===== src/rtl/fetch_buffer.sv =====
// fetch_buffer: prefetch queue between the instruction-bus response channel
// and the FE/ID pipeline register. It tracks in-flight requests, discards
// stale responses after a flush and throttles the fetch unit so responses can
// always be absorbed.
// Optional feature macro: FETCH_BUF_PARITY_EN (per-entry even parity, fault
// reported in info[3]).
module fetch_buffer #(
    parameter int DEPTH = 4,
    localparam int CW = $clog2(DEPTH) + 1
) (
    input  logic          s_clk_i,
    input  logic          s_resetn_i,
    input  logic          s_flush_i,
    input  logic          s_stall_i,
    input  logic          s_req_i,
    output logic          s_req_ok_o,
    input  logic          s_push_i,
    input  logic [31:0]   s_data_i,
    input  logic          s_berr_i,
    input  logic [1:0]    s_pred_i,
    output logic [31:0]   s_feid_instr_o,
    output logic [4:0]    s_feid_info_o,
    output logic [1:0]    s_feid_pred_o,
    output logic [CW-1:0] s_count_o
);

    localparam int AW = $clog2(DEPTH);
    // Outstanding and discard counters need one extra bit: after a flush the
    // discard count can reach DEPTH while DEPTH new requests are in flight.
    localparam int OW = CW + 1;
`ifdef FETCH_BUF_PARITY_EN
    localparam int EW = 36;
`else
    localparam int EW = 35;
`endif

    logic [AW-1:0] rd_ptr_q, rd_ptr_d;
    logic [AW-1:0] wr_ptr_q, wr_ptr_d;
    logic [CW-1:0] count_q, count_d;
    logic [OW-1:0] outst_q, outst_d;
    logic [OW-1:0] disc_q, disc_d;
    logic          first_q, first_d;
    logic [31:0]   instr_q, instr_d;
    logic [4:0]    info_q, info_d;
    logic [1:0]    pred_q, pred_d;

    logic [EW-1:0] mem_q [DEPTH];
    logic [EW-1:0] wr_entry;
    logic [EW-1:0] rd_entry;
    logic          parity_fault;

    logic          live_push;
    logic          fifo_empty;
    logic          fifo_pop;
    logic          fifo_we;
    logic          load_bypass;
    logic [OW-1:0] budget_used;

    // Entry packing {[parity,] data, berr, pred}; parity makes the whole entry even
    always_comb begin
        rd_entry = mem_q[rd_ptr_q];
`ifdef FETCH_BUF_PARITY_EN
        wr_entry     = {^{s_data_i, s_berr_i, s_pred_i}, s_data_i, s_berr_i, s_pred_i};
        parity_fault = ^rd_entry;
`else
        wr_entry     = {s_data_i, s_berr_i, s_pred_i};
        parity_fault = 1'b0;
`endif
    end

    // Classify this cycle's push and decide between pop, bypass and enqueue
    always_comb begin
        live_push   = s_push_i && (disc_q == '0) && !s_flush_i;
        fifo_empty  = (count_q == '0);
        fifo_pop    = !s_flush_i && !s_stall_i && !fifo_empty;
        load_bypass = !s_flush_i && !s_stall_i && fifo_empty && live_push;
        fifo_we     = live_push && !load_bypass;
        budget_used = (outst_q - disc_q) + OW'(count_q);
        s_req_ok_o  = budget_used < OW'(DEPTH);
    end

    // Next-state for pointers, occupancy, outstanding and discard counters
    always_comb begin
        rd_ptr_d = rd_ptr_q;
        wr_ptr_d = wr_ptr_q;
        count_d  = count_q;
        outst_d  = outst_q + OW'(s_req_i) - OW'(s_push_i);
        disc_d   = disc_q;
        if (s_flush_i) begin
            rd_ptr_d = '0;
            wr_ptr_d = '0;
            count_d  = '0;
            disc_d   = outst_q - OW'(s_push_i);
        end else begin
            if (s_push_i && (disc_q != '0)) begin
                disc_d = disc_q - OW'(1);
            end
            if (fifo_we) begin
                wr_ptr_d = wr_ptr_q + AW'(1);
            end
            if (fifo_pop) begin
                rd_ptr_d = rd_ptr_q + AW'(1);
            end
            count_d = count_q + CW'(fifo_we) - CW'(fifo_pop);
        end
    end

    // Next-state for the FE/ID output register and the first-after-flush flag
    always_comb begin
        instr_d = instr_q;
        info_d  = info_q;
        pred_d  = pred_q;
        first_d = first_q;
        if (s_flush_i) begin
            info_d  = '0;
            first_d = 1'b1;
        end else if (!s_stall_i) begin
            if (fifo_pop) begin
                instr_d = rd_entry[34:3];
                pred_d  = rd_entry[1:0];
                info_d  = {1'b0, parity_fault, first_q, rd_entry[2], 1'b1};
                first_d = 1'b0;
            end else if (load_bypass) begin
                instr_d = s_data_i;
                pred_d  = s_pred_i;
                info_d  = {1'b0, 1'b0, first_q, s_berr_i, 1'b1};
                first_d = 1'b0;
            end else begin
                info_d = '0;
            end
        end
    end

    // Control and output registers with asynchronous active-low reset
    always_ff @(posedge s_clk_i or negedge s_resetn_i) begin
        if (!s_resetn_i) begin
            rd_ptr_q <= '0;
            wr_ptr_q <= '0;
            count_q  <= '0;
            outst_q  <= '0;
            disc_q   <= '0;
            first_q  <= 1'b1;
            instr_q  <= '0;
            info_q   <= '0;
            pred_q   <= '0;
        end else begin
            rd_ptr_q <= rd_ptr_d;
            wr_ptr_q <= wr_ptr_d;
            count_q  <= count_d;
            outst_q  <= outst_d;
            disc_q   <= disc_d;
            first_q  <= first_d;
            instr_q  <= instr_d;
            info_q   <= info_d;
            pred_q   <= pred_d;
        end
    end

    // Storage array; contents need no reset since occupancy guards every read
    always_ff @(posedge s_clk_i) begin
        if (fifo_we) begin
            mem_q[wr_ptr_q] <= wr_entry;
        end
    end

    assign s_feid_instr_o = instr_q;
    assign s_feid_info_o  = info_q;
    assign s_feid_pred_o  = pred_q;
    assign s_count_o      = count_q;

    // The fetch unit must only issue when it has been granted room
    a_req_protocol: assert property (@(posedge s_clk_i) disable iff (!s_resetn_i)
        !(s_req_i && !s_req_ok_o));

    // With the grant honoured a write can never land in a full FIFO
    a_no_overflow: assert property (@(posedge s_clk_i) disable iff (!s_resetn_i)
        !(fifo_we && !fifo_pop && (count_q == CW'(DEPTH))));

endmodule

===== config.mk =====
export PLATFORM = asap7
export DESIGN_NAME = fetch_buffer
export DESIGN_NICKNAME = d
export VERILOG_FILES = /design/src/rtl/fetch_buffer.sv
export SDC_FILE = /design/constraint.sdc
export NUM_CORES = 1
export LEC_CHECK = 0
export BUFFER_PORTS_ARGS = -buffer_cell BUFx4_ASAP7_75t_R
export CORE_ASPECT_RATIO = 0.75
export CORE_UTILIZATION = 38
export CORNER = TC
export CTS_CLUSTER_SIZE = 28
export DETAILED_ROUTE_END_ITERATION = 8
export PLACE_DENSITY = 0.56
export SKIP_LAST_GASP = 1
export SYNTH_ARGS = -nofsm -noshare
export SYNTH_HDL_FRONTEND = slang
export SYNTH_SLANG_ARGS = --single-unit

===== constraint.sdc =====
# times in ps, capacitances in fF
create_clock -name s_clk_i -period 330 [get_ports s_clk_i]
set_input_delay 82.5 -clock s_clk_i [delete_from_list [all_inputs] [get_ports s_clk_i]]
set_output_delay 82.5 -clock s_clk_i [all_outputs]
set_load 3 [all_outputs]

==> results.txt, run 1 <==
- The run finished, with violations left.
- The final reports fail on setup timing.
- Worst slew pin tran: 144 ps
- The number of placed instances, taps included, is ~1,200.
* Largest net degree at the start of global routing: 85
- Dividing the final minimum period by the clock period gives 1.35.
- Commonest register cell after synthesis: DFFHQNx1
* Worst hold-check path type: in -> async
* Port bufs: 81
- Power spread over the standard cell area amounts to 17,900 nW/um^2.
* Yosys Warn Count: 1
- Non-filler cells, final: 1,263
- Sequential element share of the synthesized area: 0.454
- Data arrival time of the critical path: about 360 ps
* Placement-stage worst setup slack: -36.5 ps
- After routing the design area is around 160 um^2.
* Synthesized cell area: 134 um^2
- Dividing the detail-routed wire length by the instance count gives slightly above 2 um.
* Synthesized flop and latch total: approximately 190
- Type of origin of the critical path: register
* Drt initial violations: 230
* Clock latency reported for the late side of the worst-skew pair: 81 ps
- The routed design uses 129 um of M4 wire.
* Number of global-route vias before repair: 7,836
- Kind of end point of the critical path: primary output
- Setup repair after global routing could not meet its margin everywhere.
- Of the post-synthesis cell area, the dominant cell type holds 0.304.
- Crit path max fanout: 3
- Cells taking the most area after synthesis: DFFHQNx1, DFFASRHQNx1, NAND2x1, OA21x2, OA211x2
- TritonCTS built the clock tree.
- Pin placement for this block handled 84 I/O pins.
- For this run, design rule violations remaining after detail routing come to 0.
- Setup TNS: -117 ps
- The floorplan has 59 rows.
* GRT Residual Overflow: 0
- For this run, the post-layout net count is roughly 1,200.
- Total count of max-transition violations in the final report: 0
* Routability cong.: roughly 0.52
- Length of routed wiring on M2: about 1200 um
- Leading area contributor after synthesis: DFFHQNx1
- In this run the static leakage power is 0.150 uW.
- CTS sink cnt: slightly below 200
- FF-to-FF End: s_count_o[2]
* Setup violations, final: 2
- The detailed router placed roughly 9,000 vias in this run.
- 0 antenna diodes ended up in the layout.
- ANT nets after route: 0
- For the final database, setup skew stands at roughly 8.0 ps.
- A synthesized cell averages around 0.13 um^2.
- Total wirelength of the detailed-routed design: 2600 um
- Across the run, the number of max-cap violations was 0.
* First-pass GRT wire length: between 4000 and 5000 um
* Proportion of synthesized flip-flops having asynchronous set or reset: 0.275
* TritonCTS Buffers: 17
- Final worst-path setup slack: -114 ps
* Peak ir drop on the vdd network: approximately 11,000 uV
* Share of final-layout standard cells stronger than drive strength 1: 0.393
- Min Tclk post-route: ~440 ps
- Before antenna repair, the detailed router went through 3 iterations.
- Routed length on M3: approximately 1200 um
* Clock tree root buffer cell: BUFx8
* Initial Utilization: 0.389
- Normalized max-slew margin: 0.551
- Dividing the detail-routed via count by the number of cells gives between 6 and 7.
* Clock transition time at the flip-flop clock pins of the worst setup and hold paths: roughly 14 ps
- Required arrival time at the worst endpoint: about 250 ps
- Die outline height: 18.3 um
* Synthesized netlist cell count: between 1,000 and 1,500
* Number of filler cells placed in the layout: approximately 1,700
- Counting along the longest clock path gives a buffer depth of 2.
- Reg2reg setup slack: -2 ps
- Relative to the synthesized area, the layout overhead comes to 15.6%.
* Combined global-route utilization of all metal layers: 0.0736
- The die covers around 430 um^2.
- Final core utilization: 0.450
* Crit path kind: reg -> out
- Once placement finished, the instance area stood at 146 um^2.
* Count of different cell masters after synthesis: 34
- The total count of hold-check failures in the final report was 0.
- Total number of H-tree levels: 4
- In this run the standard cell core region covers 345 um^2.
- Sum of net half-perimeters after detailed placement: 1680 um
- In this run the critical register-to-register path is launched from disc_q[1].
- Top achievable clock speed: around 2300 MHz
- R2r worst-path depth: 9
- Die span in x: roughly 24 um
cells in the mapped netlist, types with 3 or more instances:
cell,count
DFFASRHQNx1,53
OA21x2,142
OR3x1,37
XOR2x2,3
BUFx2,28
DFFHQNx1,140
OR4x1,4
OR2x2,4
NAND2x1,212
BUFx3,25
AND3x1,8
AND2x2,10
FAx1,4
OA211x2,104
INVx1,125
AO21x1,45
NOR2x1,4
XNOR2x2,14
BUFx6f,18
OAI21x1,4
report_power, final:
| group | leakage (uW) | total [uW] | switching (uW) | internal, uW |
|---|---|---|---|---|
| logic | 0.0991 | 1010 | 456 | 554 |
| registers | 0.0388 | 1010 | 92.1 | 923 |
| clock network | 0.0120 | 760 | 289 | 471 |
kinds of logic after synthesis:
group	count (synthesis)	share of synthesized area
fa+ha+maj	4	0.00608
compound gates	300	0.236
other cells	2	0.000652
flops	193	0.454
buf+inv	199	0.0940
xor+xnor	17	0.0203
simple gates	286	0.190
layout by cell type, fill, tap and decap left out, types with 4 or more instances in the layout:
cell type / n
OAI21x1: 4
OR2x2: 4
AND2x2: 10
BUFx10: 9
INVx1: 123
BUFx3: 34
BUFx4: 80
TIEHIx1: 53
NOR2x1: 4
FAx1: 4
OR4x1: 4
OA211x2: 104
AO21x1: 45
XNOR2x2: 14
BUFx6f: 13
BUFx16f: 16
DFFASRHQNx1: 53
NAND2x1: 212
OA21x2: 142
DFFHQNx1: 140
OR3x1: 37
AND3x1: 7
critical path: stages, from the launching register on:
cell	delay (ps)
DFFASRHQNx1	64
INVx2	18
FAx1	61
OA21x2	29
AO21x1	23
XNOR2x2	38
AO221x1	31
BUFx6f	20
metal layers:
metal / global-route usage / vias up / share of wire
M1: - / 3485 / -
M2: 0.190 / 5007 / 0.48
M3: 0.132 / 277 / 0.44
M4: 0.0192 / 70 / 0.050
M5: 0.0230 / 0 / 0.028
M6: 0 / 0 / 0
M7: 0 / - / 0
sequential cells by signal (all words and copies together) (netlist names):
name and cells:
mem_q 140, s_feid_instr_o 32, disc_q 4, outst_q 4
s_count_o 3, s_feid_info_o 3, rd_ptr_q 2, s_feid_pred_o 2
wr_ptr_q 2, first_q 1
how the worst max path moves through the flow:
stage	startpoint	end	slack [ps]	cells after the start
floorplan	outst_q[1]	s_req_ok_o	-29	6
global placement	s_count_o[1]	s_req_ok_o	-32	7
detailed placement	s_count_o[1]	s_req_ok_o	-37	7
CTS	outst_q[1]	s_req_ok_o	-121	7
global route	s_count_o[1]	s_req_ok_o	-132	8
finish	s_count_o[1]	s_req_ok_o	-114	7
final cells by class:
| class | instances | area (um^2) | area share |
|---|---|---|---|
| inverters | 126 | 5.57 | 0.0359 |
| flip-flops and latches | 193 | 60.9 | 0.392 |
| multi-input cells | 607 | 60.8 | 0.391 |
| repair buffers | 132 | 13.9 | 0.0897 |
| tie cells | 55 | 2.41 | 0.0155 |
| clock buffers | 26 | 7.23 | 0.0466 |
| clock inverters | 6 | 1.01 | 0.00648 |
| well taps | 118 | 3.44 | 0.0222 |
metrics by stage:
step,hold WS [ps],power [uW]
2_1_floorplan,55.8,1800
3_3_place_gp,64.7,2020
3_5_place_dp,64.7,2030
4_1_cts,13.4,2800
5_1_grt,13.4,2880
6_report,14.5,2790
timing repair:
item / in CTS / in global routing
endpoints found under the setup margin: 2 / 36
gates resized for setup: 2 / 1
cloned: 0 / 1
pin swaps: 6 / 3
hold buffers: 0 / 0
setup buffers: 3 / 2
Note: power is estimated with default switching activity, not from simulation.
==> run 2: changes to the inputs <==
Settings changed: BUFFER_PORTS_ARGS -buffer_cell BUFx4_ASAP7_75t_R to unset, DONT_BUFFER_PORTS set to 1, PLACE_DENSITY 0.56 to 0.54.
==> results.txt, run 2 (same netlist as run 1, synthesis figures left out) <==
- Outcome: finished, violations left
* Violations in the final reports: setup timing
- Clock transition time at the flip-flop clock pins of the worst setup and hold paths: between 15 and 20 ps
- Clock tree synthesis selected as its root buffer the cell BUFx8.
* Routability cong.: 0.521
* Core ar.: roughly 340 um^2
- The total count of hold-check failures in the final report came to 0.
- Crit path max fanout: 3
- The register with the most flip-flops in the layout has 140 of them.
* Total wirelength of the detailed-routed design: 2930 um
* Critical path, cell by cell: INVx2, FAx1, AO21x1, AO21x2, XNOR2x2, AO221x1
* Port bufs: 0
- Share of final-layout standard cells stronger than drive strength 1: 0.365
- Number of global-route vias before repair: around 7,400
- Across every metal layer, demand over resource in global routing totals 0.0740.
- Counting I/O delays and the setup requirement, the final critical path takes between 400 and 500 ps.
- Normalized max-slew margin: 0.661
* Most common cell after layout, fill and taps aside: NAND2x1
- For this design the top-level I/O count stands at 84.
- Largest net degree at the start of global routing: 142
- Buffers inserted during clock tree synthesis total 17.
- Die outline height: approximately 18 um
* Standard cell with the maximum stage delay on the critical path: FAx1
- Peak ir drop on the vdd network: roughly 7500 uV
- Kind of end point of the critical path: primary output
* Row cnt: just under 60
- The first global-routing pass estimated 4070 um of wire.
- Setup violations remaining at the end of the flow were counted as between 60 and 70.
- Total count of max-transition violations in the final report: 0
* Data arrival time of the critical path: 347 ps
* Die footprint: around 430 um^2
- For the worst setup path, the data required time is ~250 ps.
- The library cells used most frequently in the layout, excluding fill and tap cells, are NAND2x1, OA21x2, DFFHQNx1.
- Clock latency reported for the late side of the worst-skew pair: roughly 84 ps
* Routed length on M3: 1240 um
* Standby leakage power: approximately 0.15 uW
- Top achievable clock speed: about 2300 MHz
* Per-cell routed wire length: approximately 2.4 um
* Routed via count: 8,852
- For this run, design rule violations remaining after detail routing come to 0.
- Total non-filler cell area in the finished layout: between 150 and 200 um^2
* Area Overhead vs Synth: 12.7%
- Worst slew pin tran: approximately 110 ps
* First-pass iteration count of the detailed router: 3
- The wire-length estimate of the detail-placed layout is about 1600 um.
* Routed wl M4: roughly 240 um
* Register bank with the most flops: mem_q
- Routed vias/inst: between 7 and 8
- Crit path kind: reg -> out
- No sink is reached through more buffers than the 2 on the longest clock path.
* Initial Utilization: 0.389
- The H-tree was split into 4 levels.
- The path class of the tightest hold or removal check is in -> reg.
- The net count of the finished layout is 1,120.
- For the final database, setup skew stands at 10.5 ps.
- ANT nets after route: 0
- RSZ-0062 raised after global routing: yes
* Type of origin of the critical path: register
- In the finished design, the share of the clock period the worst path needs comes to 1.30.
* Die span in x: between 20 and 25 um
* TritonCTS clock tree: built
- Length of routed wiring on M2: 1370 um
* GRT Residual Overflow: 0
- Count of max-cap constraint violations: 0
- Pwr per Cell Area: about 18,000 nW/um^2
* CTS sink cnt: about 190
- Adding up every negative setup slack in the final design gives -257 ps.
- Post-place instance area: roughly 140 um^2
- Drt initial violations: approximately 140
- 0 antenna diodes ended up in the layout.
- On the worst path, the slowest cell contributes a delay of ~66 ps.
- Once routing completed, OpenROAD measured the worst setup slack at -99.4 ps.
## run 2: final cells by class
type                       instances  area, um^2
multi-input combinational        607        60.8
clock inverter                     3       0.321
fill                            1741         194
timing repair buffer              75        10.3
inverter                         126        5.57
tap                              118        3.44
sequential                       193        60.9
clock buffer                      29        7.54
tie                               55        2.41
## run 2: path summary, 6_finish.rpt
| path | startpoint | to | slack (ps) | cells past startpoint |
|---|---|---|---|---|
| hold reg to reg | mem_q[1][2] | mem_q[1][2] | 65 | 2 |
| setup / recovery | outst_q[1] | s_req_ok_o | -99 | 6 |
| setup reg to reg | s_count_o[2] | mem_q[0][4] | -6 | 9 |
| min in group asynchronous | s_resetn_i | s_feid_instr_o[10] | 5 | 1 |
| hold / removal | s_data_i[13] | mem_q[3][16] | 3 | 1 |
| max in group asynchronous | s_resetn_i | first_q | 254 | 1 |
## run 2: where the power goes
group	leakage [uW]	switching [uW]	internal, uW
clock network	0.0121	283	484
registers	0.0388	94.3	923
logic	0.102	431	460
total	0.153	808	1870
## run 2: routing by layer
metal	track usage	vias to the layer above	part of all wire
M2	0.195	5027	0.47
M6	0	0	0
M4	0.0283	72	0.081
M3	0.124	382	0.42
M7	0	-	0
M5	0.0211	0	0.031
M1	-	3371	-
## run 2: critical path: cells and delay by family (launching register included)
| kind | cells | cell delay, ps |
|---|---|---|
| flops | 1 | 62 |
| buf+inv | 1 | 15 |
| xor+xnor | 1 | 27 |
| compound gates | 3 | 96 |
| fa+ha+maj | 1 | 66 |
## run 2: per-stage QoR
step	worst slack [ps]	cells	utilization	hold slack, ps	total power, uW
floorplan	-28.5	1054	-	55.8	1800
global placement	-15.7	1133	0.398	62.7	1870
detailed placement	-19.0	1133	0.398	62.6	1880
CTS	-104	1174	0.424	1.09	2660
global route	-111	1206	0.439	0.117	2760
finish	-99.4	1206	0.439	2.89	2680
## run 2: timing repair
action                                  in CTS  in global routing
gates cloned                                 1                 16
endpoints found under the setup margin      19                131
endpoints found under the hold margin       54                  1
pin swaps                                    6                  7
hold buffers                                 2                  1
setup buffers                                7                 15
==> run 3: changes to the inputs <==
Settings changed: PLACE_DENSITY 0.54 to 0.52.
Clock period 330 ps to 420 ps, I/O delays scaled along.
==> results.txt, run 3 (same netlist as run 1, synthesis figures left out) <==
- The total area inside the core boundary comes to between 300 and 400 um^2.
- For this design the static power due to leakage is between 0.1 and 0.15 uW.
* Required arrival time at the worst endpoint: approximately 320 ps
* Setup TNS: -30.9 ps
* Routed vias/inst: roughly 7.4
- The die is roughly 18 um tall.
- Top library cells by usage in the layout, fill and taps aside: NAND2x1, OA21x2, DFFHQNx1
* Total count of max-transition violations in the final report: 0
* DRC viols: 0
- IR analysis of the VDD net gives a maximum drop of 10,400 uV.
- The checks that failed: setup timing.
* Total non-filler cell area in the finished layout: around 140 um^2
* Switching power of the nets: between 600 and 700 uW
* RSZ-0062 raised after global routing: yes
* Sw frac: 0.309
- The path class of the tightest hold or removal check is in -> async.
- OpenSTA, run right after detailed placement, puts the worst setup slack at ~33 ps.
- The number of placed instances, taps included, is 1,118.
- Kind of end point of the critical path: primary output
* Top achievable clock speed: between 2000 and 2500 MHz
- The H-tree generated during clock tree synthesis spans 4 levels.
* Min Tclk post-route: around 450 ps
- The worst register-to-register path has a depth of 5.
- More flip-flops sit in one register than any other, and that register is mem_q.
* First-pass GRT wire length: slightly above 4000 um
- Setup violations remaining at the end of the flow were counted as 1.
* Clock tree root buffer cell: BUFx8
- Top-Level Pins: 84
* WHS: 5.47 ps
- Detailed placement ended at an HPWL of approximately 1500 um.
- Data arrival time of the critical path: approximately 350 ps
* First-pass iteration count of the detailed router: 4
- The total count of hold-check failures in the final report is 0.
- FF-to-FF End: s_feid_instr_o[12]
- Along the worst path, the maximum fanout reaches 3.
- Combined global-route utilization of all metal layers: 0.0758
- Non-filler cells, final: between 1,000 and 1,500
* Routed via count: between 8,000 and 9,000
* Per-cell routed wire length: 2.32 um
- In this run the remaining antenna-violating nets after routing total 0.
- The worst setup path is of the reg -> out kind.
* Area Overhead vs Synth: 7.31%
- Period utilisation layout: 1.07
* Deepest clock path buffer count: 2
* Reg2reg setup slack: between 60 and 70 ps
- The congestion estimate from routability-driven global placement came to 0.514.
- Final net count: 1,070
- Of the cells placed in the final design, the portion with a size suffix greater than 1 is 0.329.
* Clock latency reported for the late side of the worst-skew pair: a little under 80 ps
- GRT Residual Overflow: 0
- Entering global routing, the biggest net connects 90 pins.
* CTS sink cnt: 193
- Type of origin of the critical path: register
* Row cnt: between 50 and 60
- Clock transition time at the flip-flop clock pins of the worst setup and hold paths: approximately 18 ps
- The most critical setup path has its startpoint at s_count_o[1].
* Count of max-cap constraint violations: 0
- Most common cell after layout, fill and taps aside: NAND2x1
- Once placement finished, the instance area stood at about 130 um^2.
- Normalized max-slew margin: 0.273
- The clock arrives with just over 8 ps of skew.
* Initial Utilization: 0.389
- Final worst-path setup slack: -30.9 ps
- TritonCTS clock tree: built
- For the pin with the worst max-slew slack, the measured transition is 233 ps.
- Buffers inserted during clock tree synthesis total 17.
* Flop pwr share: 0.388
- Number of diodes: 0
- The die is between 20 and 25 um wide.
- Drt initial violations: approximately 180
- The share of total power dissipated in combinational logic is 0.310.
- The register with the most flip-flops in the layout has 140 of them.
- Outcome: finished, violations left
- Summed over all layers, the routed wires come to between 2000 and 3000 um.
- Port bufs: 0
* Clock group share of total power: 0.303
- Number of global-route vias before repair: between 7,000 and 8,000
- Reg-to-reg critical path startpoint: s_count_o[2]
- The internal power of the cells totals ~1400 uW.
- Die footprint: around 430 um^2
- Pwr per Cell Area: 14,300 nW/um^2
==> run 3: cell types whose count changed in the layout (fill, tap and decap cells not counted), sizes merged <==
cell,change
INV,+4
BUF,-56
CKINVDC,+2
==> run 3: final cells by class <==
| cell class | count | area [um^2] |
|---|---|---|
| clock buffers | 23 | 7.25 |
| clock inverters | 9 | 1.36 |
| fillers | 1724 | 201 |
| inverters | 126 | 5.57 |
| multi-input cells | 607 | 60.6 |
| flip-flops and latches | 193 | 60.9 |
| well taps | 118 | 3.44 |
| tie cells | 55 | 2.41 |
| repair buffers | 25 | 2.49 |
==> run 3: power by group through the flow <==
stage | sequential [uW] | clock (uW) | combinational (uW)
floorplan | 811 | 0 | 605
global placement | 818 | 0 | 631
detailed placement | 817 | 0 | 634
CTS | 803 | 634 | 645
global route | 809 | 652 | 675
finish | 801 | 626 | 640
==> run 3: timing repair <==
action,in CTS,in global routing
pin swaps,2,0
gates cloned,0,0
gates resized for setup,3,0
setup buffers,3,0
hold endpoints to repair,17,1
setup endpoints to repair,1,1
hold buffers,2,1
==> run 3: critical path, cell delays in order, from the launching register on <==
cell	delay [ps]
DFFASRHQNx1	62
INVx2	15
FAx1	66
AO21x1	29
AO21x2	28
XNOR2x2	27
AO221x1	39
==> run 3: per-layer routing <==
| layer | routed length [um] | track usage |
|---|---|---|
| M7 | 0 | 0 |
| M6 | 0 | 0 |
| M5 | 86 | 0.0204 |
| M4 | 202 | 0.0295 |
| M3 | 1130 | 0.131 |
| M2 | 1270 | 0.194 |
==> run 3: how the worst max path moves through the flow <==
stage / slack [ps] / depth (start not counted) / to
floorplan: 24 / 6 / s_req_ok_o
global placement: 36 / 6 / s_req_ok_o
detailed placement: 33 / 6 / s_req_ok_o
CTS: -37 / 6 / s_req_ok_o
global route: -49 / 6 / s_req_ok_o
finish: -31 / 6 / s_req_ok_o
==> run 3: per-stage QoR <==
step,util,power (uW)
6_report,0.418,2070
3_5_place_dp,0.391,1450
4_1_cts,0.417,2080
2_1_floorplan,-,1420
5_1_grt,0.418,2140
3_3_place_gp,0.391,1450
